$ cat config.mk
export PLATFORM = ihp-sg13g2
export DESIGN_NAME = drv_ad56x3
export DESIGN_NICKNAME = d
export VERILOG_FILES = /design/src/rtl/drv_ad56x3.sv
export SDC_FILE = /design/constraint.sdc
export NUM_CORES = 1
export LEC_CHECK = 0
export BUFFER_PORTS_ARGS = -buffer_cell sg13g2_buf_2
export CAP_MARGIN = 30
export CORE_MARGIN = 24
export CORE_UTILIZATION = 53
export DETAILED_ROUTE_END_ITERATION = 10
export GPL_TIMING_DRIVEN = 0
export PLACE_DENSITY = 0.78
export SETUP_SLACK_MARGIN = 0.05
export SLEW_MARGIN = 20
export SYNTH_ARGS = -nofsm -noshare
export SYNTH_HDL_FRONTEND = slang
export SYNTH_SLANG_ARGS = --single-unit
export TNS_END_PERCENT = 100
$ cat constraint.sdc
create_clock -name clk -period 2.8 [get_ports clk]
set_input_delay 0.14 -clock clk [delete_from_list [all_inputs] [get_ports clk]]
set_output_delay 0.14 -clock clk [all_outputs]
set_load 0.01 [all_outputs]
$ cat src/rtl/drv_ad56x3.sv
// drv_ad56x3: dual-channel serial driver for AD5623/AD5643/AD5663-class DACs.
// Ports: clk, reset (async, active-high), ce strobe, dataA/dataB samples,
//        dacSync (active-low frame select), dacSclk, dacDin (MSB first).
// Each accepted ce sends frame A, a sync-high gap, then frame B.
// Frame B carries the update-all command.
module drv_ad56x3 #(
    parameter string SIGN_A        = "UNSIGNED",
    parameter string SIGN_B        = "UNSIGNED",
    parameter int    DATA_WIDTH    = 16,
    parameter int    SCLK_DIVIDER  = 2,
    parameter int    SYNC_DURATION = 5
) (
    input  logic                  clk,
    input  logic                  reset,
    input  logic                  ce,
    input  logic [DATA_WIDTH-1:0] dataA,
    input  logic [DATA_WIDTH-1:0] dataB,
    output logic                  dacSync,
    output logic                  dacSclk,
    output logic                  dacDin
);

    localparam logic [2:0] COMMAND_WORD_A = 3'b000;
    localparam logic [2:0] ADDRESS_WORD_A = 3'b000;
    localparam logic [2:0] COMMAND_WORD_B = 3'b010;
    localparam logic [2:0] ADDRESS_WORD_B = 3'b001;

    localparam bit SGN_A = (SIGN_A == "SIGNED");
    localparam bit SGN_B = (SIGN_B == "SIGNED");

    localparam int SLOTS_MAX = (SYNC_DURATION > 24) ? SYNC_DURATION : 24;
    localparam int BIT_W     = $clog2(SLOTS_MAX);
    localparam int DIV_W     = (SCLK_DIVIDER > 2) ? $clog2(SCLK_DIVIDER) : 1;

    localparam logic [DIV_W-1:0] DIV_LAST   = DIV_W'(SCLK_DIVIDER - 1);
    localparam logic [DIV_W-1:0] DIV_HALF   = DIV_W'(SCLK_DIVIDER / 2);
    localparam logic [BIT_W-1:0] FRAME_LAST = BIT_W'(23);
    localparam logic [BIT_W-1:0] GAP_LAST   = BIT_W'(SYNC_DURATION - 1);

    typedef enum logic [1:0] {
        S_IDLE,
        S_FRAME_A,
        S_GAP,
        S_FRAME_B
    } state_t;

    state_t r_state;
    state_t w_next;

    logic [DIV_W-1:0]      r_div;
    logic [BIT_W-1:0]      r_bit;
    logic [23:0]           r_shift;
    logic [23:0]           r_hold;
    logic                  r_sync;
    logic                  r_sclk;
    logic                  r_din;

    logic                  w_slot_end;
    logic                  w_frame;
    logic [DATA_WIDTH-1:0] w_offA;
    logic [DATA_WIDTH-1:0] w_offB;
    logic [15:0]           w_d16A;
    logic [15:0]           w_d16B;
    logic [23:0]           w_frameA;
    logic [23:0]           w_frameB;

    // Offset-binary conversion is just an MSB flip; samples are
    // left-justified into the 16-bit data field.
    always_comb begin
        w_offA = dataA;
        w_offB = dataB;
        w_offA[DATA_WIDTH-1] = dataA[DATA_WIDTH-1] ^ SGN_A;
        w_offB[DATA_WIDTH-1] = dataB[DATA_WIDTH-1] ^ SGN_B;
        w_d16A = 16'(w_offA) << (16 - DATA_WIDTH);
        w_d16B = 16'(w_offB) << (16 - DATA_WIDTH);
        w_frameA = {2'b00, COMMAND_WORD_A, ADDRESS_WORD_A, w_d16A};
        w_frameB = {2'b00, COMMAND_WORD_B, ADDRESS_WORD_B, w_d16B};
    end

    always_ff @(posedge clk or posedge reset) begin
        if (reset) begin
            r_state <= S_IDLE;
        end else begin
            r_state <= w_next;
        end
    end

    always_comb begin
        w_next     = r_state;
        w_slot_end = (r_div == DIV_LAST);
        w_frame    = (r_state == S_FRAME_A) || (r_state == S_FRAME_B);
        case (r_state)
            S_IDLE: begin
                if (ce) w_next = S_FRAME_A;
            end
            S_FRAME_A: begin
                if (w_slot_end && r_bit == FRAME_LAST) w_next = S_GAP;
            end
            S_GAP: begin
                if (w_slot_end && r_bit == GAP_LAST) w_next = S_FRAME_B;
            end
            S_FRAME_B: begin
                if (w_slot_end && r_bit == FRAME_LAST) w_next = S_IDLE;
            end
            default: w_next = S_IDLE;
        endcase
    end

    // r_div walks through one bit slot; r_bit counts slots inside a
    // frame or the gap and restarts on every state change.
    always_ff @(posedge clk or posedge reset) begin
        if (reset) begin
            r_div <= '0;
            r_bit <= '0;
        end else if (r_state == S_IDLE || w_next != r_state) begin
            r_div <= '0;
            r_bit <= '0;
        end else if (w_slot_end) begin
            r_div <= '0;
            r_bit <= r_bit + BIT_W'(1);
        end else begin
            r_div <= r_div + DIV_W'(1);
        end
    end

    // Frame B waits in r_hold until the gap ends.
    always_ff @(posedge clk or posedge reset) begin
        if (reset) begin
            r_shift <= '0;
            r_hold  <= '0;
        end else if (r_state == S_IDLE && ce) begin
            r_shift <= w_frameA;
            r_hold  <= w_frameB;
        end else if (r_state == S_GAP && w_next == S_FRAME_B) begin
            r_shift <= r_hold;
        end else if (w_frame && w_slot_end) begin
            r_shift <= {r_shift[22:0], 1'b0};
        end
    end

    // Pins are registered from the current state: they trail the FSM by
    // one cycle, so dacSync falls on the edge after the ce edge.
    always_ff @(posedge clk or posedge reset) begin
        if (reset) begin
            r_sync <= 1'b1;
            r_sclk <= 1'b1;
            r_din  <= 1'b0;
        end else begin
            r_sync <= !w_frame;
            r_sclk <= !w_frame || (r_div < DIV_HALF);
            r_din  <= w_frame && r_shift[23];
        end
    end

    assign dacSync = r_sync;
    assign dacSclk = r_sclk;
    assign dacDin  = r_din;

endmodule

==> results.cfg, run 1 <==
[floorplanning]
core_area_um2 = 7300
io-pin-count = 38
rows = 22
start_util_pct = 56.1
die_x_um = 136
die_h_um = 136
fp.dieArea_um2 = 18500
nWellTaps = 0

[setup_path]
worstPathRequired_ns = 2.91
cp-start-kind = register
path_class = register to register
cp-end-kind = register
cp_max_fo = 8
reg2regPathDepth = 7
worst_ep_arrival_time_ns = 1.43

[min_path]
hold_path_depth = 2
hp-class = primary input to register

[pwr]
power.leakage_nw = 185
finalPower_mw = 1.33
irDropWorstVdd_v = 0.00299
p_per_area_nw_per_um2 = 281

[cells_and_area]
final_net_count = 307
nFillCells = 369
final_util_pct = 64.6
drive_gt1_share_pct = 20.4
area_growth_pct = 15.1
n_antenna_cell = 0
multi_input_area_um2 = 1330
regArea_um2 = 2550

[logic_synthesis]
yosysTopAreaCell = dfrbpq_1
ys_seq_area_share_pct = 62.2
syn_avg_cell_area_um2 = 19.9
ys_ff_latch = 52
synthTopCellsByArea = dfrbpq_1 (62%), mux2_1 (7.1%), a221oi_1 (5.3%)
yosys_warnings = 1
synthCells = 206
mappedNetlistNets = 241
syn_area_um2 = 4100
ys.flop_type = dfrbpq_1
synth.distinct_cells = 27
netlist.area_leader.share_pct = 62.2
synth_most_common_cell = dfrbpq_1
synthTopCellsByCount = dfrbpq_1 (52), nor2_1 (25), inv_1 (21)

[clock_tree]
htreeDepth = 3
root_buffer = buf_4
post_cts_resized = 0
cts_tree = built
clk_latency_ns = 0.23
cts_setup_buffers = 0
cts_buffers = 9
cts_buffer_depth = 2
clock-sinks = 52
cts.clk_slew.worst_paths_ns = 0.05
cts_hold_buffers = 0

[place]
dp_hpwl_um = 5600
place.gp.congestion = 0.464
pre_cts_ws_ns = 1.51
numPortBuffers = 37

[sta]
tns_ns = 0
drv_fanout = 0
max_freq_mhz = 756
setup_violations = 0
slew_headroom_pct = 89.4
hold_viol = 0
period_needed_ns = 1.32
setup_ws_ns = 1.48
tightest_slew_ns = 0.265
rsz0062_at_grt = no
worst_hold_slack_ns = 0.0933
finalCritPeriodShare_pct = 47.2
finClkSkew_ns = 0.00349
slew_viol_final = 0

[grt]
grt_pass1_vias = 1840
antenna_found_initial = 0
grt_pass1_wl_um = 11600
overflow = 0
grt_usage_pct = 5.76
grt_max_degree = 9

[detailed_routing]
detail_route.wl_per_cell_um = 26.5
viasPerCell = 6.07
routed_wl_um = 7260
drt_iter0_drc = 130
vias = 1662
firstDrtPassIters = 4
ant_nets = 0
drc = 0

[flow_run]
maxCapViolCount = 0

[run_status]
status = finished clean
==> worst paths after layout <==
check | from | endpoint | slack, ns
min in group asynchronous | reset | r_shift[16] | 0.32
hold reg to reg | r_state[0] | dacSync | 0.27
max in group asynchronous | reset | r_hold[14] | 2.18
hold / removal | dataB[2] | r_hold[2] | 0.09
setup / recovery | r_div | r_shift[8] | 1.48
setup reg to reg | r_div | r_shift[8] | 1.48
==> logic make-up after synthesis <==
logic type | after synthesis | share of synthesized area (%)
and+or+nand+nor | 58 | 11.5
xor gates and xnor gates | 6 | 2.12
buffers and inverters | 31 | 5.49
DFF | 52 | 62.2
AOI/OAI and AO/OA | 43 | 11.6
muxes | 16 | 7.08
==> metal layers <==
| metal | GRT usage (%) | up-vias | wire length [um] | part of all wire [%] |
|---|---|---|---|---|
| Metal1 | - | 878 | - | - |
| Metal2 | 14.9 | 751 | 3930 | 54 |
| Metal3 | 8.83 | 33 | 3170 | 44 |
| Metal4 | 0 | 0 | 163 | 2.2 |
| Metal5 | 0 | - | 0 | 0 |
==> power by group <==
part           internal, mW  total (mW)  switching (mW)
Sequential             1.01        1.01         0.00442
Combinational        0.0190      0.0351          0.0161
Clock                 0.123       0.280           0.157
Total                  1.15        1.33           0.178
==> placed cells by master (no fill, tap or decap) <==
| cell type | count |
|---|---|
| nand2b_1 | 1 |
| nor2_2 | 1 |
| xor2_1 | 2 |
| xnor2_1 | 4 |
| a21oi_1 | 8 |
| a22oi_1 | 1 |
| buf_2 | 41 |
| a21o_1 | 1 |
| nand2_2 | 1 |
| inv_2 | 1 |
| mux2_1 | 16 |
| nand3_1 | 2 |
| inv_1 | 25 |
| nor2_1 | 25 |
| buf_1 | 20 |
| or2_1 | 2 |
| and2_1 | 4 |
| buf_8 | 1 |
| buf_4 | 11 |
| nand4_1 | 3 |
| o21ai_1 | 18 |
| dfrbpq_1 | 52 |
| a221oi_1 | 15 |
| nand3b_1 | 1 |
| nor2b_1 | 2 |
| nand2_1 | 15 |
| and4_1 | 1 |
==> registers in the layout, summed over array words and instances (netlist names) <==
register / count
dacDin: 1
r_hold: 17
r_state: 2
r_shift: 24
dacSync: 1
r_bit: 5
r_div: 1
dacSclk: 1
==> metrics by stage <==
stage / cells / cell area, um^2
global route: 274 / 4720
CTS: 274 / 4720
global placement: 243 / 4430
finish: 274 / 4720
floorplan: 206 / 4100
detailed placement: 261 / 4570
==> critical path: stages, from the launching register on <==
cell and delay, ns:
dfrbpq_1 0.26, and2_1 0.14, nand4_1 0.20, nand3b_1 0.09, buf_4 0.13, buf_8 0.08, buf_1 0.20, o21ai_1 0.10
==> layout make-up <==
type                       count  area share [%]
clock inverter                 4           0.462
buffer                         9            2.19
clock buffer                   9            2.77
timing repair buffer          55            9.88
inverter                      22            2.58
multi-input combinational    123            28.1
sequential                    52            54.0
Note: power is estimated with default switching activity, not from simulation.
==> run 2, diff against run 1 <==
--- a/config.mk
+++ b/config.mk
@@ -5,13 +5,14 @@
 export SDC_FILE = /design/constraint.sdc
 export NUM_CORES = 1
 export LEC_CHECK = 0
+export ABC_AREA = 1
 export BUFFER_PORTS_ARGS = -buffer_cell sg13g2_buf_2
 export CAP_MARGIN = 30
 export CORE_MARGIN = 24
 export CORE_UTILIZATION = 53
 export DETAILED_ROUTE_END_ITERATION = 10
 export GPL_TIMING_DRIVEN = 0
-export PLACE_DENSITY = 0.78
+export PLACE_DENSITY = 0.76
 export SETUP_SLACK_MARGIN = 0.05
 export SLEW_MARGIN = 20
 export SYNTH_ARGS = -nofsm -noshare
==> constraint.sdc (replaced) <==
create_clock -name clk -period 1.3 [get_ports clk]
set_input_delay 0.065 -clock clk [delete_from_list [all_inputs] [get_ports clk]]
set_output_delay 0.065 -clock clk [all_outputs]
set_load 0.01 [all_outputs]
==> run 2 against run 1 <==
  * Cell area rose by 21%
  * Wire length is 18% higher
  * Fmax grew 12%
  * Clock power increased by 120%
  * Critical endpoint is now r_shift[4]
  * Clock-buffer cell count stayed put
  * Die area rose by 9.1%
  * Global-route usage rose by 0.47 points
  * Core utilization rose by 2.5 points
  * First-iteration DRC count rose by 48%
  * Clock skew up 0.0057 ns
==> results.cfg, run 2 <==
[logic_synthesis]
syn_avg_cell_area_um2 = 15.9
synthTopCellsByCount = nand2_1 (78), dfrbpq_1 (52), nor2_1 (40)
mappedNetlistNets = 330
yosysTopAreaCell = dfrbpq_1
ys_seq_area_share_pct = 54.4
ys_ff_latch = 52
syn_area_um2 = 4680
yosys_warnings = 1
synth_most_common_cell = nand2_1
synth.distinct_cells = 22
synthCells = 295
ys.flop_type = dfrbpq_1
synthTopCellsByArea = dfrbpq_1 (54%), nand2_1 (12%), nor2_1 (6.2%)
netlist.area_leader.share_pct = 54.4

[floorplanning]
io-pin-count = 38
nWellTaps = 0
die_h_um = 142
core_area_um2 = 8490
start_util_pct = 55.1
die_x_um = 142
rows = 24
fp.dieArea_um2 = 20200

[place]
pre_cts_ws_ns = -0.368
numPortBuffers = 37
placed_cells = 351
place.gp.congestion = 0.487
dp_hpwl_um = 6360
postPlaceCellArea_um2 = 5150

[sta]
drv_fanout = 0
hold_viol = 0
max_freq_mhz = 850
finalCritPeriodShare_pct = 90.5
setup_violations = 0
finClkSkew_ns = 0.00919
tightest_slew_ns = 0.244
period_needed_ns = 1.18
setup_ws_ns = 0.124
rsz0062_at_grt = no
slew_headroom_pct = 90.3
slew_viol_final = 0

[detailed_routing]
metal2_length_um = 4670
routed_wl_um = 8600
detail_route.wl_per_cell_um = 22.1
drt_iter0_drc = 193
ant_nets = 0
drc = 0
viasPerCell = 5.37
firstDrtPassIters = 4
vias = 2090
metal3_length_um = 3630
routed-wl-metal4_um = 297

[setup_path]
cp-start-kind = register
cp-end-kind = register
reg2regPathDepth = 10
cp_max_fo = 8
path_class = register to register
worst_ep_arrival_time_ns = 1.30
worstPathRequired_ns = 1.42

[cells_and_area]
drive_gt1_share_pct = 23.7
final_common_cell = nand2_1
n_antenna_cell = 0
regMostFlops = r_shift
mostFrequentLayoutCells = nand2_1 (77), dfrbpq_1 (48), buf_2 (44)
final_area_um2 = 5700
area_growth_pct = 21.7
largest_reg_flops = 24
final_net_count = 422
largestRegisters = r_shift (24), r_hold (17), r_bit (5)
final_util_pct = 67.1
nFillCells = 418
instances_no_fill = 389

[grt]
gr-usage-metal4_pct = 0.0467
overflow = 0
grt_usage_pct = 6.22
grt_pass1_vias = 2124
metal3_usage_pct = 9.01
antenna_found_initial = 0
grt.busiest_layer = Metal2
metal2_usage_pct = 16.8
grt_max_degree = 9
grt_pass1_wl_um = 13900

[pwr]
p_per_area_nw_per_um2 = 501
p_switching_uw = 390
irDropWorstVdd_v = 0.00408
p_sw_share_pct = 13.7
power.internal_mw = 2.46
clkPwrFrac_pct = 21.6
finalPower_mw = 2.85
combPwrFrac_pct = 3.2
power.leakage_nw = 212
seq_power_share_pct = 75.2

[run_status]
status = finished clean

[clock_tree]
cts_buffer_depth = 2
cts_tree = built
clk_latency_ns = 0.24
cts_buffers = 9
root_buffer = buf_4
clock-sinks = 52
cts.clk_slew.worst_paths_ns = 0.05
htreeDepth = 3

[min_path]
hold_path_depth = 2
hp-class = primary input to register

[flow_run]
maxCapViolCount = 0
==> run 2: cell families (layout without fill, tap and decap cells) <==
kind of cell,after synthesis,count (layout),synth area share [%]
flip-flops,52,52,54.4
AO/OA/AOI/OAI,31,31,6.05
AND/OR/NAND/NOR,161,161,27.9
XOR/XNOR,4,4,1.24
buffers and inverters,41,135,8.10
multiplexers,6,6,2.33
==> run 2: repair_timing <==
item,CTS,global route
hold buffers,9,5
setup buffers,3,8
pin swaps,3,2
gates resized for setup,12,11
setup endpoints to repair,33,26
endpoints found under the hold margin,9,5
==> run 2: cell type report <==
type / count / area, um^2 / area share, %
inverters: 30 / 169 / 2.96
plain buffers: 11 / 212 / 3.73
flip-flops and latches: 52 / 2550 / 44.8
repair buffers: 81 / 847 / 14.9
clock inverters: 4 / 21.8 / 0.382
multi-input cells: 202 / 1760 / 30.9
clock buffers: 9 / 131 / 2.29
==> run 2: worst max-delay path, cell delays in order, from the launching register on <==
cell	delay (ns)
dfrbpq_2	0.21
inv_2	0.04
nand3_1	0.14
buf_1	0.14
nand3_1	0.08
buf_8	0.10
buf_8	0.07
buf_2	0.11
nand2_1	0.06
nor2_1	0.07
nor2b_1	0.04
==> run 2: worst paths after layout <==
check                        endpoint        from  slack, ns
max                        r_shift[4]  r_state[0]       0.12
min                        r_hold[13]   dataB[13]       0.03
max reg2reg                r_shift[4]  r_state[0]       0.12
min reg2reg                   dacSync  r_state[0]       0.24
max in group asynchronous      dacDin       reset       0.58
min in group asynchronous  r_state[0]       reset       0.35
==> run 2: metal layers <==
layer	part of all wire, %	vias to the layer above
Metal1	-	1144
Metal5	0	-
Metal3	42	42
Metal2	54	904
Metal4	3.5	0
==> run 2: per-stage QoR <==
| step | hold WS (ns) | setup TNS [ns] |
|---|---|---|
| 2_1_floorplan | 0.175 | 0 |
| 3_3_place_gp | 0.241 | -14.18 |
| 6_report | 0.0298 | 0 |
| 5_1_grt | 0.00152 | 0 |
| 4_1_cts | 0.00560 | 0 |
| 3_5_place_dp | 0.244 | -4.70 |
==> run 2: power groups by stage <==
stage          clock [mW]  combinational, mW  sequential, mW
6_report            0.618             0.0907            2.15
3_5_place_dp            0             0.0643            2.18
3_3_place_gp            0             0.0558            2.18
2_1_floorplan           0             0.0180            2.18
4_1_cts             0.631             0.0811            2.15
5_1_grt             0.694             0.0976            2.14
==> run 3, diff against run 2 <==
--- a/config.mk
+++ b/config.mk
@@ -5,14 +5,14 @@
 export SDC_FILE = /design/constraint.sdc
 export NUM_CORES = 1
 export LEC_CHECK = 0
-export ABC_AREA = 1
-export BUFFER_PORTS_ARGS = -buffer_cell sg13g2_buf_2
+export ABC_AREA = 0
+export BUFFER_PORTS_ARGS = -buffer_cell sg13g2_buf_4
 export CAP_MARGIN = 30
 export CORE_MARGIN = 24
 export CORE_UTILIZATION = 53
 export DETAILED_ROUTE_END_ITERATION = 10
 export GPL_TIMING_DRIVEN = 0
-export PLACE_DENSITY = 0.76
+export PLACE_DENSITY = 0.78
 export SETUP_SLACK_MARGIN = 0.05
 export SLEW_MARGIN = 20
 export SYNTH_ARGS = -nofsm -noshare
==> run 3 against run 2 <==
  * Critical path depth shrank 3
  * Die area is 8.3% lower
  * Combinational power rose by 7.1%
  * Global-route usage fell by 0.70 points
  * Cell area shrank 13%
  * Clock-buffer cell count did not move
  * Total power up 0.54%
  * Non-clock buffer count shrank 21
  * Fmax grew 0.21%
  * Clock skew shrank 0.0041 ns
  * Via count is 22% lower
  * Largest cell class unchanged
==> results.cfg, run 3 (synthesis results as in run 1) <==
[sta]
setup_violations = 0
tns_ns = 0
finalCritPeriodShare_pct = 90.3
hold_viol = 0
finClkSkew_ns = 0.00504
rsz0062_at_grt = no
slew_headroom_pct = 90.5
slew_viol_final = 0
drv_fanout = 0
max_freq_mhz = 852
tightest_slew_ns = 0.237
period_needed_ns = 1.17

[clock_tree]
clk_latency_ns = 0.23
cts.clk_slew.worst_paths_ns = 0.05
clock-sinks = 52
root_buffer = buf_4
cts_buffers = 9
cts_buffer_depth = 2
cts_tree = built
htreeDepth = 3

[floorplanning]
io-pin-count = 38
rows = 22
core_area_um2 = 7300
die_x_um = 136
die_h_um = 136
nWellTaps = 0
fp.dieArea_um2 = 18500
start_util_pct = 56.1

[cells_and_area]
nFillCells = 337
largestRegisters = r_shift (24), r_hold (17), r_bit (5)
final_util_pct = 68.2
largest_reg_flops = 24
n_antenna_cell = 0
regArea_um2 = 2550
area_growth_pct = 21.6
final_net_count = 314
final_common_cell = dfrbpq_1
regMostFlops = r_shift
mostFrequentLayoutCells = dfrbpq_1 (50), buf_4 (48), inv_1 (25), nor2_1 (25), buf_1 (23)
multi_input_area_um2 = 1330
drive_gt1_share_pct = 22.4

[place]
numPortBuffers = 37
place.gp.congestion = 0.464
dp_hpwl_um = 5550

[setup_path]
cpLargestDelayFamily = buffers and inverters
cp-start-kind = register
path_class = register to register
cp-end-kind = register
crit_chain = and2_1 -> and4_1 -> buf_2 -> buf_4 -> buf_2 -> a221oi_1 -> o21ai_1
worst_ep_arrival_time_ns = 1.27
cp_slowest_cell = dfrbpq_2
cp_max_fo = 8
max_stage_delay_ns = 0.23
crit_buf_inv = 3
path_common_cell = buf_2
worstPathRequired_ns = 1.40

[pwr]
p_per_area_nw_per_um2 = 576
finalPower_mw = 2.87
clkPwrFrac_pct = 20.6
p_switching_uw = 370
p_sw_share_pct = 12.9
power.leakage_nw = 179
seq_power_share_pct = 76.0
combPwrFrac_pct = 3.4
irDropWorstVdd_v = 0.00637
power.internal_mw = 2.50

[grt]
grt_pass1_wl_um = 11200
overflow = 0
grt_max_degree = 9
antenna_found_initial = 0
grt_usage_pct = 5.52
grt_pass1_vias = 1784

[detailed_routing]
drc = 0
detail_route.wl_per_cell_um = 25.2
firstDrtPassIters = 4
drt_iter0_drc = 76
vias = 1636
ant_nets = 0
routed_wl_um = 7080
viasPerCell = 5.82

[run_status]
status = finished clean

[flow_run]
maxCapViolCount = 0

[min_path]
hp-class = primary input to register
## run 3: routing by layer
| metal | global-route usage [%] | wire length, um |
|---|---|---|
| Metal2 | 14.0 | 3810 |
| Metal3 | 8.69 | 3120 |
| Metal4 | 0 | 148 |
| Metal5 | 0 | 0 |
## run 3: final timing paths
| path | to | slack (ns) | depth (start not counted) | from |
|---|---|---|---|---|
| max | r_shift[1] | 0.13 | 7 | r_div |
| min | r_hold[14] | 0.02 | 2 | dataB[14] |
| max reg2reg | r_shift[1] | 0.13 | 7 | r_div |
| min reg2reg | dacDin | 0.28 | 1 | r_shift[23] |
| max in group asynchronous | r_state[1] | 0.82 | 4 | reset |
| min in group asynchronous | r_shift[16] | 0.35 | 4 | reset |
## run 3: layout make-up
cell class / instances / area share [%]
flip-flops and latches: 52 / 51.2
multi-input cells: 123 / 26.7
repair buffers: 62 / 14.6
clock buffers: 9 / 2.62
inverters: 22 / 2.44
plain buffers: 9 / 2.07
clock inverters: 4 / 0.437
## run 3: repair_timing
| action | 4_1_cts | 5_1_grt |
|---|---|---|
| pin swaps | 2 | 4 |
| setup buffers | 0 | 6 |
| gates cloned | 0 | 0 |
| hold buffers | 0 | 0 |
| setup endpoints to repair | 13 | 31 |
| resized for setup | 2 | 5 |
## run 3: power by group through the flow
stage / clock network, mW / registers [mW] / logic, mW
after floorplan: 0 / 2.21 / 0.0279
after global placement: 0 / 2.21 / 0.0882
after detailed placement: 0 / 2.21 / 0.0978
after CTS: 0.612 / 2.18 / 0.0984
after global routing: 0.672 / 2.18 / 0.105
final: 0.592 / 2.18 / 0.0971
## run 3: stage by stage
step	hold slack, ns	instances	worst slack [ns]	area (um^2)
5_1_grt	0.00392	281	0.0518	4980
3_5_place_dp	0.260	262	0.0227	4770
2_1_floorplan	0.194	206	0.117	4100
3_3_place_gp	0.259	243	-0.247	4640
4_1_cts	0.0139	275	0.0512	4930
6_report	0.0248	281	0.126	4980
## run 3: worst reg2reg max path, stage by stage (launching register included)
cell      delay (ns)
dfrbpq_2        0.23
and2_1          0.12
and4_1          0.16
buf_2           0.13
buf_4           0.13
buf_2           0.12
a221oi_1        0.09
o21ai_1         0.06
